`src/rtl/float_to_fixed_pipe_if.sv`:
```
// Handshake/data bundle between the angle source and float_to_fixed_pipe.
// master drives the float side; slave is the converter.
interface float_to_fixed_pipe_if #(
  parameter int DW = 32,
  parameter int W  = 22
);
  logic          clk_en;
  logic          in_valid;
  logic [DW-1:0] dataa;
  logic [W-1:0]  result;
  logic          out_valid;
  logic          sat;
  logic          nan;

  modport master (
    output clk_en, in_valid, dataa,
    input  result, out_valid, sat, nan
  );

  modport slave (
    input  clk_en, in_valid, dataa,
    output result, out_valid, sat, nan
  );
endinterface

```
`src/rtl/float_to_fixed_pipe.sv`:
```
// IEEE-754 single -> signed Q(INTEGER_WIDTH).(FRACTIONAL_WIDTH) with sat/nan flags; F2Q_ROUND_EN selects round-nearest-away, else truncate.
// Latency: 4 enabled cycles, one conversion per enabled cycle.
// Backpressure: none; clk_en=0 freezes every stage and the outputs.
module float_to_fixed_pipe #(
  parameter int FLOAT_DATA_WIDTH  = 32,
  parameter int INTEGER_WIDTH     = 2,
  parameter int FRACTIONAL_WIDTH  = 20,
  parameter int CORDIC_DATA_WIDTH = INTEGER_WIDTH + FRACTIONAL_WIDTH
) (
  input logic                 clk,
  input logic                 rst,
  float_to_fixed_pipe_if.slave io
);
  localparam int W    = CORDIC_DATA_WIDTH;
  localparam int WIDE = W + 26;
  localparam logic [W-1:0]    POS_MAX = {1'b0, {(W-1){1'b1}}};
  localparam logic [W-1:0]    NEG_MAX = ~POS_MAX + 1'b1;
  localparam logic [WIDE-1:0] LIMIT   = WIDE'(1) << (W-1);
  localparam logic [9:0]      SH_BIAS = 10'(FRACTIONAL_WIDTH - 150);
  localparam logic [9:0]      OVF_EXP = 10'(126 + INTEGER_WIDTH);

  typedef enum logic [1:0] {CLS_NORM, CLS_ZERO, CLS_NAN, CLS_INF} cls_t;

  logic        in_s;
  logic [7:0]  in_e;
  logic [22:0] in_f;
  cls_t        in_cls;

  assign in_s = io.dataa[FLOAT_DATA_WIDTH-1];
  assign in_e = io.dataa[FLOAT_DATA_WIDTH-2 -: 8];
  assign in_f = io.dataa[22:0];

  always_comb begin
    in_cls = CLS_NORM;
    if (in_e == 8'h00)
      in_cls = CLS_ZERO;
    else if (in_e == 8'hFF)
      in_cls = (in_f != 23'd0) ? CLS_NAN : CLS_INF;
  end

  // Stage 1: unpack
  logic        s1_vld, s1_s;
  logic [7:0]  s1_e;
  logic [23:0] s1_mant;
  cls_t        s1_cls;

  always_ff @(posedge clk or negedge rst) begin
    if (!rst) begin
      s1_vld  <= 1'b0;
      s1_s    <= 1'b0;
      s1_e    <= '0;
      s1_mant <= '0;
      s1_cls  <= CLS_ZERO;
    end else if (io.clk_en) begin
      s1_vld  <= io.in_valid;
      s1_s    <= in_s;
      s1_e    <= in_e;
      s1_mant <= {1'b1, in_f};
      s1_cls  <= in_cls;
    end
  end

  // Stage 2: alignment shift and early range check
  logic        s2_vld, s2_s, s2_ovf;
  logic [9:0]  s2_sh;
  logic [23:0] s2_mant;
  cls_t        s2_cls;

  always_ff @(posedge clk or negedge rst) begin
    if (!rst) begin
      s2_vld  <= 1'b0;
      s2_s    <= 1'b0;
      s2_ovf  <= 1'b0;
      s2_sh   <= '0;
      s2_mant <= '0;
      s2_cls  <= CLS_ZERO;
    end else if (io.clk_en) begin
      s2_vld  <= s1_vld;
      s2_s    <= s1_s;
      s2_ovf  <= {2'b00, s1_e} >= OVF_EXP;
      s2_sh   <= {2'b00, s1_e} + SH_BIAS;
      s2_mant <= s1_mant;
      s2_cls  <= s1_cls;
    end
  end

  // Stage 3: shift (wide enough that nothing falls off before the range check)
  logic [9:0]      rsh;
  logic [WIDE-1:0] wide;
  logic            mag_ovf;
`ifdef F2Q_ROUND_EN
  logic [4:0]      ridx;
`endif

  always_comb begin
    rsh  = 10'd0 - s2_sh;
    wide = '0;
`ifdef F2Q_ROUND_EN
    ridx = rsh[4:0] - 5'd1;
`endif
    if (!s2_sh[9]) begin
      wide = WIDE'(s2_mant) << s2_sh;
    end else if (rsh < 10'd25) begin
      wide = WIDE'(s2_mant >> rsh);
`ifdef F2Q_ROUND_EN
      wide = wide + WIDE'(s2_mant[ridx]);
`endif
    end
    mag_ovf = s2_ovf || (wide >= LIMIT);
  end

  logic         s3_vld, s3_s, s3_ovf;
  logic [W-1:0] s3_mag;
  cls_t         s3_cls;

  always_ff @(posedge clk or negedge rst) begin
    if (!rst) begin
      s3_vld <= 1'b0;
      s3_s   <= 1'b0;
      s3_ovf <= 1'b0;
      s3_mag <= '0;
      s3_cls <= CLS_ZERO;
    end else if (io.clk_en) begin
      s3_vld <= s2_vld;
      s3_s   <= s2_s;
      s3_ovf <= mag_ovf;
      s3_mag <= wide[W-1:0];
      s3_cls <= s2_cls;
    end
  end

  // Stage 4: sign, symmetric clamp and flags
  logic [W-1:0] nxt_res;
  logic         nxt_sat, nxt_nan;

  always_comb begin
    nxt_res = '0;
    nxt_sat = 1'b0;
    nxt_nan = 1'b0;
    case (s3_cls)
      CLS_NAN:  nxt_nan = 1'b1;
      CLS_INF:  begin
        nxt_sat = 1'b1;
        nxt_res = s3_s ? NEG_MAX : POS_MAX;
      end
      CLS_ZERO: nxt_res = '0;
      default: begin
        if (s3_ovf) begin
          nxt_sat = 1'b1;
          nxt_res = s3_s ? NEG_MAX : POS_MAX;
        end else begin
          nxt_res = s3_s ? (~s3_mag + 1'b1) : s3_mag;
        end
      end
    endcase
  end

  logic         out_vld, out_sat, out_nan;
  logic [W-1:0] out_res;

  always_ff @(posedge clk or negedge rst) begin
    if (!rst) begin
      out_vld <= 1'b0;
      out_sat <= 1'b0;
      out_nan <= 1'b0;
      out_res <= '0;
    end else if (io.clk_en) begin
      out_vld <= s3_vld;
      out_sat <= s3_vld & nxt_sat;
      out_nan <= s3_vld & nxt_nan;
      out_res <= nxt_res;
    end
  end

  assign io.out_valid = out_vld;
  assign io.sat       = out_sat;
  assign io.nan       = out_nan;
  assign io.result    = out_res;
endmodule

```
`src/flat_wrapper.sv`:
```
// flat-port wrapper written by rule: the top's interface ports become plain ports
module float_to_fixed_pipe_flat 
#(
  parameter int FLOAT_DATA_WIDTH  = 32,
  parameter int INTEGER_WIDTH     = 2,
  parameter int FRACTIONAL_WIDTH  = 20,
  parameter int CORDIC_DATA_WIDTH = INTEGER_WIDTH + FRACTIONAL_WIDTH
)
  (clk, rst, io_clk_en, io_in_valid, io_dataa, io_result, io_out_valid, io_sat, io_nan);
  float_to_fixed_pipe_if #(.DW(32), .W(((2) + (20)))) io_i ();
  input logic clk;
  input logic rst;
  input wire logic [$bits(io_i.clk_en)-1:0] io_clk_en;
  input wire logic [$bits(io_i.in_valid)-1:0] io_in_valid;
  input wire logic [$bits(io_i.dataa)-1:0] io_dataa;
  output wire logic [$bits(io_i.result)-1:0] io_result;
  output wire logic [$bits(io_i.out_valid)-1:0] io_out_valid;
  output wire logic [$bits(io_i.sat)-1:0] io_sat;
  output wire logic [$bits(io_i.nan)-1:0] io_nan;
  assign io_i.clk_en = io_clk_en;
  assign io_i.in_valid = io_in_valid;
  assign io_i.dataa = io_dataa;
  assign io_result = io_i.result;
  assign io_out_valid = io_i.out_valid;
  assign io_sat = io_i.sat;
  assign io_nan = io_i.nan;
  float_to_fixed_pipe #(.FLOAT_DATA_WIDTH(FLOAT_DATA_WIDTH), .INTEGER_WIDTH(INTEGER_WIDTH), .FRACTIONAL_WIDTH(FRACTIONAL_WIDTH), .CORDIC_DATA_WIDTH(CORDIC_DATA_WIDTH)) u_core (.clk(clk), .rst(rst), .io(io_i));
endmodule
```
`config.mk`:
```
export PLATFORM = asap7
export DESIGN_NAME = float_to_fixed_pipe_flat
export DESIGN_NICKNAME = d
export VERILOG_FILES = /design/src/rtl/float_to_fixed_pipe_if.sv /design/src/rtl/float_to_fixed_pipe.sv /design/src/flat_wrapper.sv
export SDC_FILE = /design/constraint.sdc
export NUM_CORES = 1
export LEC_CHECK = 0
export BUFFER_PORTS_ARGS = -buffer_cell BUFx4_ASAP7_75t_R
export CAP_MARGIN = 20
export CORE_MARGIN = 1.5
export CORE_UTILIZATION = 52
export CORNER = BC
export CTS_BUF_LIST = BUFx16f_ASAP7_75t_R
export DETAILED_ROUTE_END_ITERATION = 8
export GPL_TIMING_DRIVEN = 0
export MAX_ROUTING_LAYER = M5
export PLACE_DENSITY = 0.82
export RECOVER_POWER = 100
export SLEW_MARGIN = 25
export SYNTH_ARGS = -nofsm -noshare
export SYNTH_HDL_FRONTEND = slang
export SYNTH_SLANG_ARGS = --single-unit
```
`constraint.sdc`:
```
# times in ps, capacitances in fF
create_clock -name clk -period 680 [get_ports clk]
set_clock_uncertainty 10 [all_clocks]
set_input_delay 68 -clock clk [delete_from_list [all_inputs] [get_ports clk]]
set_output_delay 68 -clock clk [all_outputs]
set_load 10 [all_outputs]
```
======== Word level (Yosys, flattened, before mapping) ========
Index checks and enable logic that the tools add are counted.
word-level totals
  register bits after elaboration ......... 127
  output and inout port bits .............. 25
  input bits .............................. 36
operators by class
  reduce and logical (&&, ||, !) cells .... 4
  bitwise operators ....................... 3
  muxes and demuxes ....................... 12
  magnitude comparators ................... 3
  add/subtract/negate cells ............... 3
  eq/ne operators ......................... 4
  shift operators ......................... 2
operator list
  kind                                                                  number
  two-way mux 48 bit                                                    2
  two-way mux 22 bit                                                    3
  greater-or-equal comparator 48 x 22 -> 1 bit (second input constant)  1
  << shifter 24 x 10 -> 48 bit                                          1
  >> shifter 24 x 10 -> 48 bit                                          1
  case mux 22 bit (2 select lines)                                      1
  nonzero test 23 bit                                                   1
  adder 22 x 1 -> 22 bit (second input constant)                        1
  inverter 22 bit                                                       1
  adder 9 x 9 -> 10 bit (second input constant)                         1
  less-than comparator 10 x 5 -> 1 bit (second input constant)          1
  subtractor 1 x 10 -> 10 bit (first input constant)                    1
  == test 8 bit (second input constant)                                 1
  greater-or-equal comparator 8 bit (second input constant)             1
  logical NOT 8 bit                                                     1
  == test 2 bit (second input constant)                                 2
  two-way mux 2 bit                                                     2
  two-way mux 1 bit                                                     3
  AND 1 bit                                                             2
  == test 2 x 1 -> 1 bit (second input constant)                        1
  case mux 1 bit (2 select lines)                                       1
  OR reduction 2 bit                                                    1
  logical OR 1 bit                                                      1

======== Longest topological paths before layout ========
Gate-level depths: netlist of the first run.
  depth in word-level cells ............... 6
  gate-level depth with buffers ........... 13
  depth with buffers taken out ............ 9

======== Least setup slack after synthesis of the first run ========
OpenSTA, ideal clock, no wires.
  kind .................................... reg2reg
  from .................................... reg u_core.s2_sh[8]
  to ...................................... reg u_core.s3_ovf
  buffers on the path ..................... 2
  data arrival time ....................... 271.9 ps
  required time ........................... 664.5 ps
  clock period less this slack ............ 287.4 ps
  cell stages (with the launch flop) ...... 12
  setup slack ............................. 392.6 ps
  cells stage by stage .................... DFFASRHQNx1 AND2x4 BUFx12f BUFx12f AND2x4 AO32x1 OA33x2 AND2x2 OR5x1 AND3x1 OR4x1 OA31x2
between the ends
  cells in the longest elaborated chain, start to end .. 6
  elaborated cells between the ends (all ways) .. 8
  those cells by class .................... add/sub (1); order compare (2); shift (2); mux (2); reduce/logical (1)
ends and longest elaborated chain
  element                                                                                      line                                                    RTL
  from (decl)                                                                                  float_to_fixed_pipe.sv:65                               logic [9:0] s2_sh;
  from (signal assigned)                                                                       float_to_fixed_pipe.sv:81                               s2_sh <= {2'b00, s1_e} + SH_BIAS;
  subtractor 1 x 10 -> 10 bit                                                                  float_to_fixed_pipe.sv:96                               rsh = 10'd0 - s2_sh;
  less-than comparator 10 x 5 -> 1 bit / >> shifter 24 x 10 -> 48 bit (equally long branches)  float_to_fixed_pipe.sv:103, float_to_fixed_pipe.sv:104
  two-way mux 48 bit                                                                           float_to_fixed_pipe.sv:103                              end else if (rsh < 10'd25) begin
  two-way mux 48 bit *                                                                         float_to_fixed_pipe.sv:101                              if (!s2_sh[9]) begin
  greater-or-equal comparator 48 x 22 -> 1 bit *                                               float_to_fixed_pipe.sv:109                              mag_ovf = s2_ovf || (wide >= LIMIT);
  logical OR 1 bit *                                                                           float_to_fixed_pipe.sv:109
  to (signal assigned)                                                                         float_to_fixed_pipe.sv:126                              s3_ovf <= mag_ovf;
  to (decl)                                                                                    float_to_fixed_pipe.sv:112                              logic s3_vld, s3_s, s3_ovf;
Mark *: on every way between the ends. The rest lies on a longest branch, timed or not.
A chain may end at the register's enable or synchronous reset.

======== Worst setup path after layout of the first run ========
  from .................................... reg u_core.s2_sh[0]
  to ...................................... reg u_core.s3_mag[1]
between the ends
  cells in the longest elaborated chain, start to end .. 4
  elaborated cells between the ends (all ways) .. 6
  those cells by class .................... add/sub (1); order compare (1); shift (2); mux (2)
ends and longest elaborated chain
  element                                                                                      line                                                    RTL
  subtractor 1 x 10 -> 10 bit                                                                  float_to_fixed_pipe.sv:96
  less-than comparator 10 x 5 -> 1 bit / >> shifter 24 x 10 -> 48 bit (equally long branches)  float_to_fixed_pipe.sv:103, float_to_fixed_pipe.sv:104
  two-way mux 48 bit                                                                           float_to_fixed_pipe.sv:103
  two-way mux 48 bit *                                                                         float_to_fixed_pipe.sv:101
  to (signal assigned)                                                                         float_to_fixed_pipe.sv:127                              s3_mag <= wide[W-1:0];
  to (decl)                                                                                    float_to_fixed_pipe.sv:113                              logic [W-1:0] s3_mag;
Marked as above.

==> metrics list, run 1 <==
- 0 antenna diodes ended up in the layout.
- Counting every sink on the clock net gives 126.
- STA puts the critical path data required time at 710 ps.
- In the global route stage, M2 resource usage came out at 24.7%.
- Average wire per cell in the routed design: 2.44 µm
* Global-route wire length before repair: 5.45 mm
- Worst slew slack as a fraction of its limit: 36.0%
* Worst r2r path cells: 10
* Clock tree root buffer cell: BUFx16f
- Sum of net half-perimeters after detailed placement: 2.75 mm
- Average via count per standard cell: 8.08
- After the last flow step, the layout net total stands at 1350.
- In the global route stage, M4 resource usage came out at 2.62%.
- Proportion of synthesized flip-flops having asynchronous set or reset: 100%
- Proportion of netlist area held by the largest area contributor: 33.7%
- Placeable core region: 267 µm²
* Internal reg-to-reg setup slack: 322 ps
- Setup repair after global routing left no endpoint under its margin.
- Power density over cell area: 7320 nW/µm²
* Via count of the first global-routing pass: 10.4k
- In the global route stage, overall resource usage came out at 14.3%.
* First-pass iteration count of the detailed router: 4
- Final global-route overflow total: 0
- Maximum fanout count along the critical path: 10
* Layout filler cell count: 1395
- Postcts setup bufs: 0
- Prior to clock tree synthesis, the placed netlist has a worst setup slack of 369 ps.
- Summed over all layers, the routed wires come to 3.54 mm.
* Pin count of the biggest net entering global routing: 57
* Library cell with the largest summed area after synthesis: DFFASRHQNx1
- Type of the setup path with the least slack: flop to flop
- Share of total power in combinational logic: 41.6%
* Status: finished clean
* Data arrival at the endpoint of the critical path: 388 ps
* Cts hold-fix bufs: 0
- Final number of hold-violating endpoints: 0
* Pleak: 89.3 nW
* # Max-Cap Violations: 0
- Final ANT Viol Nets: 0
* Series of cell instances along the critical path: BUFx2 > BUFx2 > BUFx2 > AND3x1 > XNOR2x2 > BUFx2 > BUFx2 > OA211x2 > AO21x1 > AO221x1
- Number of I/O port buffers: 59
- Finish-stage setup viols: 0
- CTS tree: built
* Post-Synthesis Mean Instance Area: 0.128 µm²
- Tcrit/Tclk final: 52.6%
- The clock network burns 34.1% of the power.
- Synthesis produced 1109 cells.
- Launch instance of the worst register-to-register path: u_core.s2_sh[0]
- Min-delay worst type: input port to asynchronous set/reset pin
- The congestion estimate from routability-driven global placement came to 0.784.
- Internal portion of total power: 0.742 mW
- Total net switching power: 0.459 mW
* Cell repeated most along the worst path: BUFx2
- Post-synth cell types: 42
* Clock transition time at the flip-flop clock pins of the worst setup and hold paths: 13 ps
- Row Count: 60
* Clock buffer count from CTS: 17
- Layer with the highest usage: M2
* Transition at the pin with the smallest max-transition slack: 205 ps
- Compared with the post-synthesis result, the final layout area differs by 15.8%.
- In the post-route analysis, the smallest setup slack over all paths is 322 ps.
- Residual DRC: 0
- Number of levels in the clock H-tree: 4
- Layout cell share with drive strength beyond 1: 37.7%
- Adding up every negative setup slack in the final design gives 0 ps.
- STA classifies the critical path endpoint as a flop.
* Synth Warn #: 1
- Once layout is complete, the utilization of the core stands at 61.5%.
* Part of the Yosys area used for sequential elements: 33.7%
* Largest voltage drop on the vdd net: 3.67 mV
* Period minus WS final: 358 ps
* Boundary Pins: 61
- The routed layout has 11.7k vias.
* Post-route total power: 1.20 mW
* Crit-path max cell delay: 47 ps
- At the later pin of the worst-skew pair, clock insertion delay measures 59 ps.
- Worst Setup Start Kind: flop
- In this run the deepest clock path goes through 2 buffers.
* Largest cells by area after synthesis: DFFASRHQNx1 (34%), AO21x1 (8.6%), OA21x2 (8.4%), NAND2x1 (5.5%), AND2x2 (4.5%)
- Top_reg_cell synth: DFFASRHQNx1
* DIE HEIGHT: 19.5 µm
- After synthesis the cells add up to 142 µm².
* Capture point of the worst reg-to-reg path: u_core.s3_mag[1]
- Number of synthesized register bits: 126
- M3 GRT Util: 23.2%
- Horiz. Die Dim: 19.5 µm
- First-iteration detailed-routing DRC count: 450
- Part of the total power dissipated in sequential elements: 24.3%
- Cell type of the slowest stage on the worst timing path: DFFASRHQNx1
- The total count of max-transition violations in the final report came to 0.
* Quantity of gates resized following cts: 0
* Floorplan die area: 381 µm²
* Effective utilization at floorplan: 53.1%
- Switching share of power: 38.2%
- Static timing analysis puts the maximum clock frequency at 2790 MHz.
==> sequential cells by signal (all words and copies together) (netlist names), 8 cells and up <==
name              count
u_core.s2_mant       24
u_core.io.result     22
u_core.s3_mag        22
u_core.s1_e           8
u_core.s2_sh          9
u_core.s1_mant       24
==> worst max-delay path by stage <==
stage,startpoint,to
after global routing,u_core.s2_sh[0],u_core.s3_mag[1]
after global placement,u_core.s2_sh[8],u_core.s3_mag[0]
final,u_core.s2_sh[0],u_core.s3_mag[1]
after CTS,u_core.s2_sh[0],u_core.s3_mag[0]
after floorplan,u_core.s2_sh[8],u_core.s3_ovf
after detailed placement,u_core.s2_sh[8],u_core.s3_mag[0]
==> routing by layer <==
layer  routed length [µm]  vias up
M2                   1180     6250
M1                      -     4225
M6                      0        0
M7                      0        -
M4                    462      151
M5                    129        0
M3                   1770     1072
==> synth_stat cells, types with 4 or more instances <==
cell / instances
BUFx2: 71
AND3x1: 49
AO21x1: 140
AO221x1: 21
AND5x1: 4
INVx1: 87
XNOR2x2: 22
AND2x2: 73
AO22x1: 13
OR2x2: 25
AOI211x1: 8
DFFASRHQNx1: 126
AND4x1: 9
OA211x2: 45
NOR2x1: 57
OA21x2: 116
OA22x2: 18
BUFx3: 9
OR4x1: 11
NAND2x1: 89
AO32x1: 20
AO222x2: 7
OAI21x1: 10
XOR2x2: 5
OR5x1: 6
AOI21x1: 25
OR3x1: 22
==> area by class of cell <==
type / instances / area [µm²] / area share [%]
Tie cell: 126 / 5.51 / 3.36
Multi-Input combinational cell: 808 / 83.1 / 50.6
Timing Repair Buffer: 61 / 5.41 / 3.30
Clock buffer: 17 / 5.45 / 3.32
Clock inverter: 15 / 2.78 / 1.70
Inverter: 89 / 3.92 / 2.39
Buffer: 85 / 6.72 / 4.09
Tap cell: 120 / 3.50 / 2.13
Sequential cell: 126 / 47.8 / 29.1
==> through the flow <==
step	instances	instance area (µm²)	hold slack [ps]
2_1_floorplan	1234	147	25.6
3_3_place_gp	1413	157	26.9
3_5_place_dp	1415	157	26.9
4_1_cts	1447	166	14.0
5_1_grt	1447	164	13.3
6_report	1447	164	8.16
==> logic make-up (layout without fill, tap and decap cells) <==
logic type,count (synthesis),after routing,share of synthesized area (%)
compound gates,431,431,33.3
other cells,1,126,0.0309
buf+inv,174,267,7.63
xor+xnor,27,27,3.06
simple gates,350,350,22.3
flops,126,126,33.7
==> critical path, delay by kind of cell, from the launching register on <==
family,cells,cell delay (ps)
AND/OR/NAND/NOR,1,35
buffers and inverters,5,146
AO/OA/AOI/OAI,3,66
XOR/XNOR,1,30
flip-flops,1,47
==> power groups by stage <==
stage               Clock (mW)  Combinational, mW  Sequential [mW]
CTS                      0.410              0.502            0.292
detailed placement           0              0.501            0.296
finish                   0.409              0.500            0.292
global route             0.423              0.514            0.294
global placement             0              0.496            0.296
floorplan                    0              0.424            0.291
==> cells in the final DEF (no fill, tap or decap), types with 33 or more instances in the layout <==
master / instances
DFFASRHQNx1: 126
AND3x1: 49
OA21x2: 116
NOR2x1: 57
OA211x2: 45
TIEHIx1: 126
INVx1: 87
AO21x1: 140
NAND2x1: 89
AND2x2: 73
BUFx2: 105
BUFx4: 33
No activity file was read; power rests on OpenSTA's default activity.
==> run 2, diff against run 1 <==
==> constraint.sdc (replaced) <==
# times in ps, capacitances in fF
create_clock -name clk -period 350 [get_ports clk]
set_clock_uncertainty 10 [all_clocks]
set_input_delay 35 -clock clk [delete_from_list [all_inputs] [get_ports clk]]
set_output_delay 35 -clock clk [all_outputs]
set_load 10 [all_outputs]
==> run 2 against run 1 <==
Net effect: the flow now finishes with violations (negative hold slack); critical endpoint unchanged; hold slack worse by 8.3 ps; clock power rose by 95%; sequential power up 95%; power up 96%; core utilization rose by 1.3 points; global-route usage is 0.40 points higher; sequential share of layout area shrank 0.62 points; flip-flop and latch count unchanged; largest cell class unchanged; non-clock buffer count rose by 48; final cell count increased by 3.3%; maximum frequency increased by 7.4%.
==> metrics list, run 2 (synthesis gave the netlist of run 1 again) <==
- Post-layout nets: 1398 (+3.6%)
- The checks that failed: negative hold slack.
* Tcrit/Tclk final: 95.2% (+43 points)
* Floorplan die area: 381 µm² (unchanged)
- Worst Slack Setup Final: 16.7 ps (-305 ps)
- Clock buffer count from CTS: 17 (unchanged)
- The sum of overflow across all layers after global routing came to 0 (unchanged).
* Boundary Pins: 61 (unchanged)
- In this run the critical register-to-register path is launched from u_core.s2_sh[0].
- Capture point of the worst reg-to-reg path: u_core.s3_mag[1]
- The area taken by multi-input logic gates was 83.1 µm² (unchanged).
- Pin count of the biggest net entering global routing: 57 (unchanged)
- The total wire length came to 3.64 mm (+3.0%).
- Part of the total power dissipated in sequential elements: 24.2% (about the same)
- The post-route minimum period came to 333 ps (-24.6 ps).
- Registers with the most flip-flops: u_core.s1_mant x24, u_core.s2_mant x24
- The vias after detailed routing is 12.0k (+2.6%).
- Switching share of power: 38.2% (about the same)
- Cell type of the slowest stage on the worst timing path: DFFASRHQNx1
- The number of levels in the clock H-tree came to 4 (unchanged).
* Cells on Worst Hold Path: 3
- The cell row count is 60 (unchanged).
* Type of the setup path with the least slack: flop to flop
* Average wire per cell in the routed design: 2.44 µm (-0.34%)
* M4 routing resource usage after global routing: 2.90% (+0.28 points)
- Walking the worst path, the cells encountered are BUFx6f > BUFx4f > BUFx2 > AND3x1 > XNOR2x2 > BUFx2 > BUFx2 > OA211x2 > AO21x1 > AO221x1.
- The via count of the first global-routing pass was 10.5k (+1.5%).
* Endpoint of the worst hold-timing path: u_core.s1_mant[14]
* Layout filler cell count: 1342 (-3.8%)
- GRT Util Overall: 14.7% (+0.40 points)
- Clock tree root buffer cell: BUFx16f
- The maximum clock rate is 3000 MHz (+7.4%).
- Transition at the pin with the smallest max-transition slack: 208 ps (+3.26 ps)
- Postcts setup bufs: 0 (unchanged)
- Antenna cell count: 0 (unchanged)
- Final ANT Viol Nets: 0 (unchanged)
- The headroom to the max-slew limit came to 34.9% (-1.0 points).
- Clock Sinks: 126 (unchanged)
- CTS tree: built
* Clock transition time at the flip-flop clock pins of the worst setup and hold paths: 11 ps (-2 ps)
- The wire length of the first global-routing pass was 5.60 mm (+2.7%).
- Smallest hold slack: -0.132 ps (-8.29 ps)
* Finish-stage setup viols: 0 (unchanged)
- Commonest non-fill, non-tap cell in the layout: BUFx2
- Clock buffer depth: 2 (unchanged)
* Worst r2r path cells: 10 (unchanged)
- Total net switching power: 0.898 mW (+96%)
* Sum of net half-perimeters after detailed placement: 2.75 mm (unchanged)
- The routing usage on M2 came to 24.9% (+0.20 points).
- The power per unit of standard cell area is 14000 nW/µm² (+91%).
- Share of total power in combinational logic: 41.9% (+0.3 points)
* Internal reg-to-reg setup slack: 17 ps (-305 ps)
- STA classifies the critical path startpoint as a flop.
* Placement-stage worst setup slack: 39.2 ps (-330 ps)
- The post-route standard cell area excluding fillers was 168 µm² (+2.2%).
* Setup TNS: 0 ps (unchanged)
- Hold Startpoint: io_dataa[14]
* Maximum fanout count along the critical path: 10 (unchanged)
- The violation count after the first detailed-routing iteration was 340 (-24%).
- The fraction of layout instances using a drive strength above 1 came to 39.8% (+2.1 points).
* Final RePlAce weighted congestion: 0.784 (unchanged)
* Internal portion of total power: 1.45 mW (+96%)
* First-pass iteration count of the detailed router: 4 (unchanged)
- M3 GRT Util: 24.1% (+0.89 points)
- The layer flagged by global routing as most heavily used is M2.
- The leakage power summed over all cells is 91.5 nW (+2.4%).
- Setup repair after global routing left no endpoint under its margin.
- The count of port buffers added during placement was 59 (unchanged).
- The required time at the worst-slack endpoint was 379 ps (-331 ps).
* Part of the total power dissipated in the clock network: 33.9% (-0.2 points)
* Largest voltage drop on the vdd net: 7.14 mV (+95%)
* Leading cell types in the layout, fill and taps excluded: BUFx2 (152), AO21x1 (140), DFFASRHQNx1 (126), TIEHIx1 (126), OA21x2 (116)
- Clock latency of the later-clocked register in the worst-skew pair: 59 ps (about the same)
- Cell repeated most along the worst path: BUFx2
- The delay contributed by the slowest stage of the critical path was 50 ps (+3 ps).
- The area growth from synthesis to layout is 18.4%.
* Final number of hold-violating endpoints: 1 (+1)
- Effective utilization at floorplan: 53.1% (unchanged)
- Final core utilization: 62.9% (+1.3 points)
- The run finished, with violations left.
* Average via count per standard cell: 8.03 (-0.69%)
- The detailed-route DRC error count was 0 (unchanged).
* Placeable core region: 267 µm² (unchanged)
- Post-route total power: 2.35 mW (+96%)
- The worst setup path is captured at a flop.
- The placement-stage cell area is 157 µm² (unchanged).
- The total count of max-transition violations in the final report came to 0 (unchanged).
- Data arrival at the endpoint of the critical path: 362 ps (-25 ps)
* Horiz. Die Dim: 19.5 µm (unchanged)
- The number of max-cap violations came to 0 (unchanged).
- Min-delay worst type: input port to flop
- The sequential cell area in the final layout was 47.8 µm² (unchanged).
* DIE HEIGHT: 19.5 µm (unchanged)
-- run 2: layout make-up --
| class | instances | area share [%] |
|---|---|---|
| multi-input combinational | 808 | 49.5 |
| clock buffer | 17 | 3.25 |
| inverter | 89 | 2.33 |
| buffer | 85 | 4.07 |
| tie | 126 | 3.29 |
| clock inverter | 15 | 1.66 |
| tap | 120 | 2.09 |
| sequential | 126 | 28.5 |
| timing repair buffer | 109 | 5.31 |
-- run 2: worst max-delay path by stage --
stage | to | slack [ps] | startpoint | depth (start not counted)
after detailed placement | u_core.s3_mag[0] | 39 | u_core.s2_sh[8] | 11
after floorplan | u_core.s3_ovf | 63 | u_core.s2_sh[8] | 11
after global routing | u_core.s3_mag[0] | 13 | u_core.s2_sh[0] | 11
after CTS | u_core.s3_mag[0] | 33 | u_core.s2_sh[0] | 11
final | u_core.s3_mag[1] | 17 | u_core.s2_sh[0] | 10
after global placement | u_core.s3_mag[0] | 38 | u_core.s2_sh[8] | 11
-- run 2: power groups by stage --
| stage | combinational [mW] | clock [mW] | sequential, mW |
|---|---|---|---|
| after global placement | 0.963 | 0 | 0.575 |
| after global routing | 1.01 | 0.823 | 0.571 |
| final | 0.986 | 0.797 | 0.568 |
| after floorplan | 0.824 | 0 | 0.565 |
| after detailed placement | 0.973 | 0 | 0.575 |
| after CTS | 0.984 | 0.797 | 0.567 |
-- run 2: layer usage --
layer	vias up	wire, µm
M3	1177	1860
M5	0	118
M4	151	491
M6	0	0
M7	-	0
M2	6354	1170
M1	4321	-
-- run 2: repair_timing --
action                                  4_1_cts  5_1_grt
resized for setup                             0        0
hold buffers                                 36       12
endpoints found under the setup margin        0        0
hold endpoints to repair                     60       12
-- run 2: per-stage QoR --
step | std cells | hold slack [ps]
after floorplan | 1234 | -0.792
after global placement | 1413 | 26.9
after detailed placement | 1415 | 26.9
after CTS | 1483 | 2.03
after global routing | 1495 | 0.543
final | 1495 | -0.132
-- run 2: worst max-delay path: cells and delay by family, from the launching register on --
kind                   cells  cell delay [ps]
AO/OA/AOI/OAI              3               64
XOR/XNOR                   1               30
buffers and inverters      5              120
flip-flops                 1               50
AND/OR/NAND/NOR            1               35
==> run 3, diff against run 2 <==
--- a/config.mk
+++ b/config.mk
@@ -14,7 +14,7 @@
 export DETAILED_ROUTE_END_ITERATION = 8
 export GPL_TIMING_DRIVEN = 0
 export MAX_ROUTING_LAYER = M5
-export PLACE_DENSITY = 0.82
+export PLACE_DENSITY = 0.76
 export RECOVER_POWER = 100
 export SLEW_MARGIN = 25
 export SYNTH_ARGS = -nofsm -noshare
==> run 3 against run 2 <==
Net effect: the flow still finishes with violations (negative hold slack); combinational power shrank 0.4%; global-route usage about the same; power about the same; final cell count fell by 0.40%; first-iteration DRC count up 19%; register-to-register slack worse by 6 ps; clock-buffer cell count stayed put; via count shrank 0.70%; non-clock buffer count decreased by 6; clock power about the same; hold slack got worse by 1.6 ps.
==> metrics list, run 3 (synthesis gave the netlist of run 1 again) <==
- Status: complete, but fails checks
- Violated checks: negative hold slack
* Maximum frequency from static timing analysis: 2950 MHz (-1.7%)
- Setup TNS: 0 ps (unchanged)
* # Max-Cap Violations: 0 (unchanged)
- The setup slack of the critical path after layout came to 10.9 ps (-5.75 ps).
- Placement-stage worst setup slack: 34.8 ps (-4.45 ps)
- Internal portion of total power: 1.45 mW (about the same)
- The overall die height was 19.5 µm (unchanged).
* Quantity of gates resized following cts: 0 (unchanged)
* Sum of net half-perimeters after detailed placement: 2.78 mm (+1.0%)
- The required time at the worst-slack endpoint came to 378 ps (about the same).
- Clock transition time at the flip-flop clock pins of the worst setup and hold paths: 11 ps (about the same)
- Type of the setup path with the least slack: flop to flop
* Average wire per cell in the routed design: 2.44 µm (+0.27%)
- The count of port buffers added during placement came to 59 (unchanged).
- The net load switching power was 0.897 mW (about the same).
- Row Count: 60 (unchanged)
* GRT Util Overall: 14.7% (+0.017 points)
* Clock Sinks: 126 (unchanged)
- The headroom to the max-slew limit came to 29.0% (-5.9 points).
* Commonest non-fill, non-tap cell in the layout: BUFx2
- The number of levels in the clock H-tree was 4 (unchanged).
* Clock latency of the later-clocked register in the worst-skew pair: 59 ps (about the same)
- The combinational fraction of design power came to 41.8% (about the same).
- Number of slew-limit violations in the final report: 0 (unchanged)
- Area delta synth->final: 17.9%
* First-iteration detailed-routing DRC count: 404 (+19%)
- The switching power as a share of total power was 38.2% (about the same).
- The sum of overflow across all layers after global routing came to 0 (unchanged).
- Final RePlAce weighted congestion: 0.723 (-7.7%)
* Pin count of the biggest net entering global routing: 59 (+3.5%)
- The total wire length was 3.64 mm (-0.14%).
- Transition at the pin with the smallest max-transition slack: 227 ps (+18.9 ps)
- Clock tree synthesis selected as its root buffer the cell BUFx16f.
- Clock buffer count from CTS: 17 (unchanged)
- The total iterations of the first detailed-routing run is 4 (unchanged).
- The width of the die is 19.5 µm (unchanged).
* Largest voltage drop on the vdd net: 7.36 mV (+3.1%)
- The worst setup path is captured at a flop.
- Global-route wire length before repair: 5.62 mm (+0.46%)
- The delay contributed by the slowest stage of the critical path came to 49 ps (about the same).
- Cell count after placement: 1415 (unchanged)
* Period minus WS final: 339 ps (+5.75 ps)
- The die outline area came to 381 µm² (unchanged).
- Average via count per standard cell: 8.00 (-0.30%)
- In the layout the commonest cells are BUFx2 (144), AO21x1 (140), DFFASRHQNx1 (126), TIEHIx1 (126), OA21x2 (116).
- RSZ-0062 raised after global routing: false
* Power density over cell area: 14100 nW/µm² (+0.31%)
* Part of the total power dissipated in the clock network: 34.0% (about the same)
- Cell class contributing the biggest share of worst-path delay: compound AO/OA/AOI/OAI gates
- Cell type of the slowest stage on the worst timing path: DFFASRHQNx1
* Residual DRC: 0 (unchanged)
* Placeable core region: 267 µm² (unchanged)
- Maximum fanout count along the critical path: 10 (unchanged)
- Final number of hold-violating endpoints: 11 (+10)
- Via count of the first global-routing pass: 10.6k (+0.22%)
* Finish-stage setup viols: 0 (unchanged)
* Data arrival at the endpoint of the critical path: 368 ps (+5 ps)
- Series of cell instances along the critical path: BUFx6f > BUFx2 > BUFx2 > AND3x1 > XNOR2x2 > OR2x2 > AO21x1 > OA211x2 > AO21x1 > AO222x2
- The number of routed nets with antenna violations came to 0 (unchanged).
* Buffers and inverters on the worst path: 3 (-2)
* Worst Setup Start Kind: flop
- The antenna diode instance count was 0 (unchanged).
- Post-layout nets: 1392 (-0.43%)
* Registers with the most flip-flops: u_core.s1_mant x24, u_core.s2_mant x24
- Min-delay worst type: input port to flop
- The final cell count without fillers came to 1489 (-0.40%).
* Boundary Pins: 61 (unchanged)
- The final worst-path cycle share came to 96.9% (+1.6 points).
- The fraction of layout instances using a drive strength above 1 was 39.6% (-0.19 points).
- The leakage power summed over all cells is 91.2 nW (-0.28%).
- Effective utilization at floorplan: 53.1% (unchanged)
- Via count: 11.9k (-0.70%)
* Part of the total power dissipated in sequential elements: 24.2% (about the same)
- Smallest hold slack: -1.73 ps (-1.60 ps)
- TritonCTS built the clock tree.
- The maximum buffer depth of the clock tree is 2 (unchanged).
run 3: cell types whose count changed in the layout (fill, tap and decap cells not counted), sizes merged:
cell	before	now
BUF	211	205
INV	98	99
CKINVDC	6	5
run 3: routing by layer:
metal | up-vias | GRT usage, % | routed length (µm)
M7 | - | - | 0
M6 | 0 | - | 0
M5 | 0 | 2.24 | 95
M4 | 100 | 2.83 | 485
M3 | 1060 | 23.1 | 1770
M2 | 6450 | 26.9 | 1290
M1 | 4309 | - | -
run 3: power by group through the flow:
stage / logic (mW) / clock network [mW] / registers [mW]
2_1_floorplan: 0.824 / 0 / 0.565
3_3_place_gp: 0.967 / 0 / 0.575
3_5_place_dp: 0.974 / 0 / 0.575
4_1_cts: 0.987 / 0.799 / 0.567
5_1_grt: 1.01 / 0.819 / 0.571
6_report: 0.982 / 0.799 / 0.568
run 3: timing repair:
item,4_1_cts,5_1_grt
endpoints found under the hold margin,45,0
setup buffers,0,0
hold buffers,42,0
run 3: worst min-delay path, delay by kind of cell:
family | cells | cell delay [ps]
compound gates | 1 | 14
buf+inv | 2 | 28
run 3: layout make-up:
type / instances / area, µm²
buffer: 85 / 6.81
multi-input combinational: 808 / 83.0
tap: 120 / 3.50
clock inverter: 15 / 2.61
tie: 126 / 5.51
inverter: 89 / 3.92
fill: 1382 / 99.7
timing repair buffer: 103 / 8.50
sequential: 126 / 47.8
clock buffer: 17 / 5.45
run 3: final timing paths:
kind	from	end	slack (ps)	depth (start not counted)
max reg2reg	u_core.s2_sh[0]	u_core.s3_mag[4]	11	10
min in group asynchronous	rst	u_core.s1_mant[3]	10	4
max in group asynchronous	rst	u_core.s3_cls[0]	99	5
min reg2reg	u_core.s1_mant[23]	u_core.s1_mant[23]	27	1
max	u_core.s2_sh[0]	u_core.s3_mag[4]	11	10
min	io_dataa[7]	u_core.s1_mant[7]	-2	3
run 3: through the flow:
| step | power [mW] | instance area (µm²) | util [%] | hold WS, ps |
|---|---|---|---|---|
| floorplan | 1.39 | 147 | - | -0.792 |
| CTS | 2.35 | 168 | 63.1 | 0.0605 |
| global route | 2.40 | 167 | 62.6 | 0.735 |
| global placement | 1.54 | 157 | 58.7 | 26.9 |
| detailed placement | 1.55 | 157 | 59.0 | 27.1 |
| finish | 2.35 | 167 | 62.6 | -1.73 |
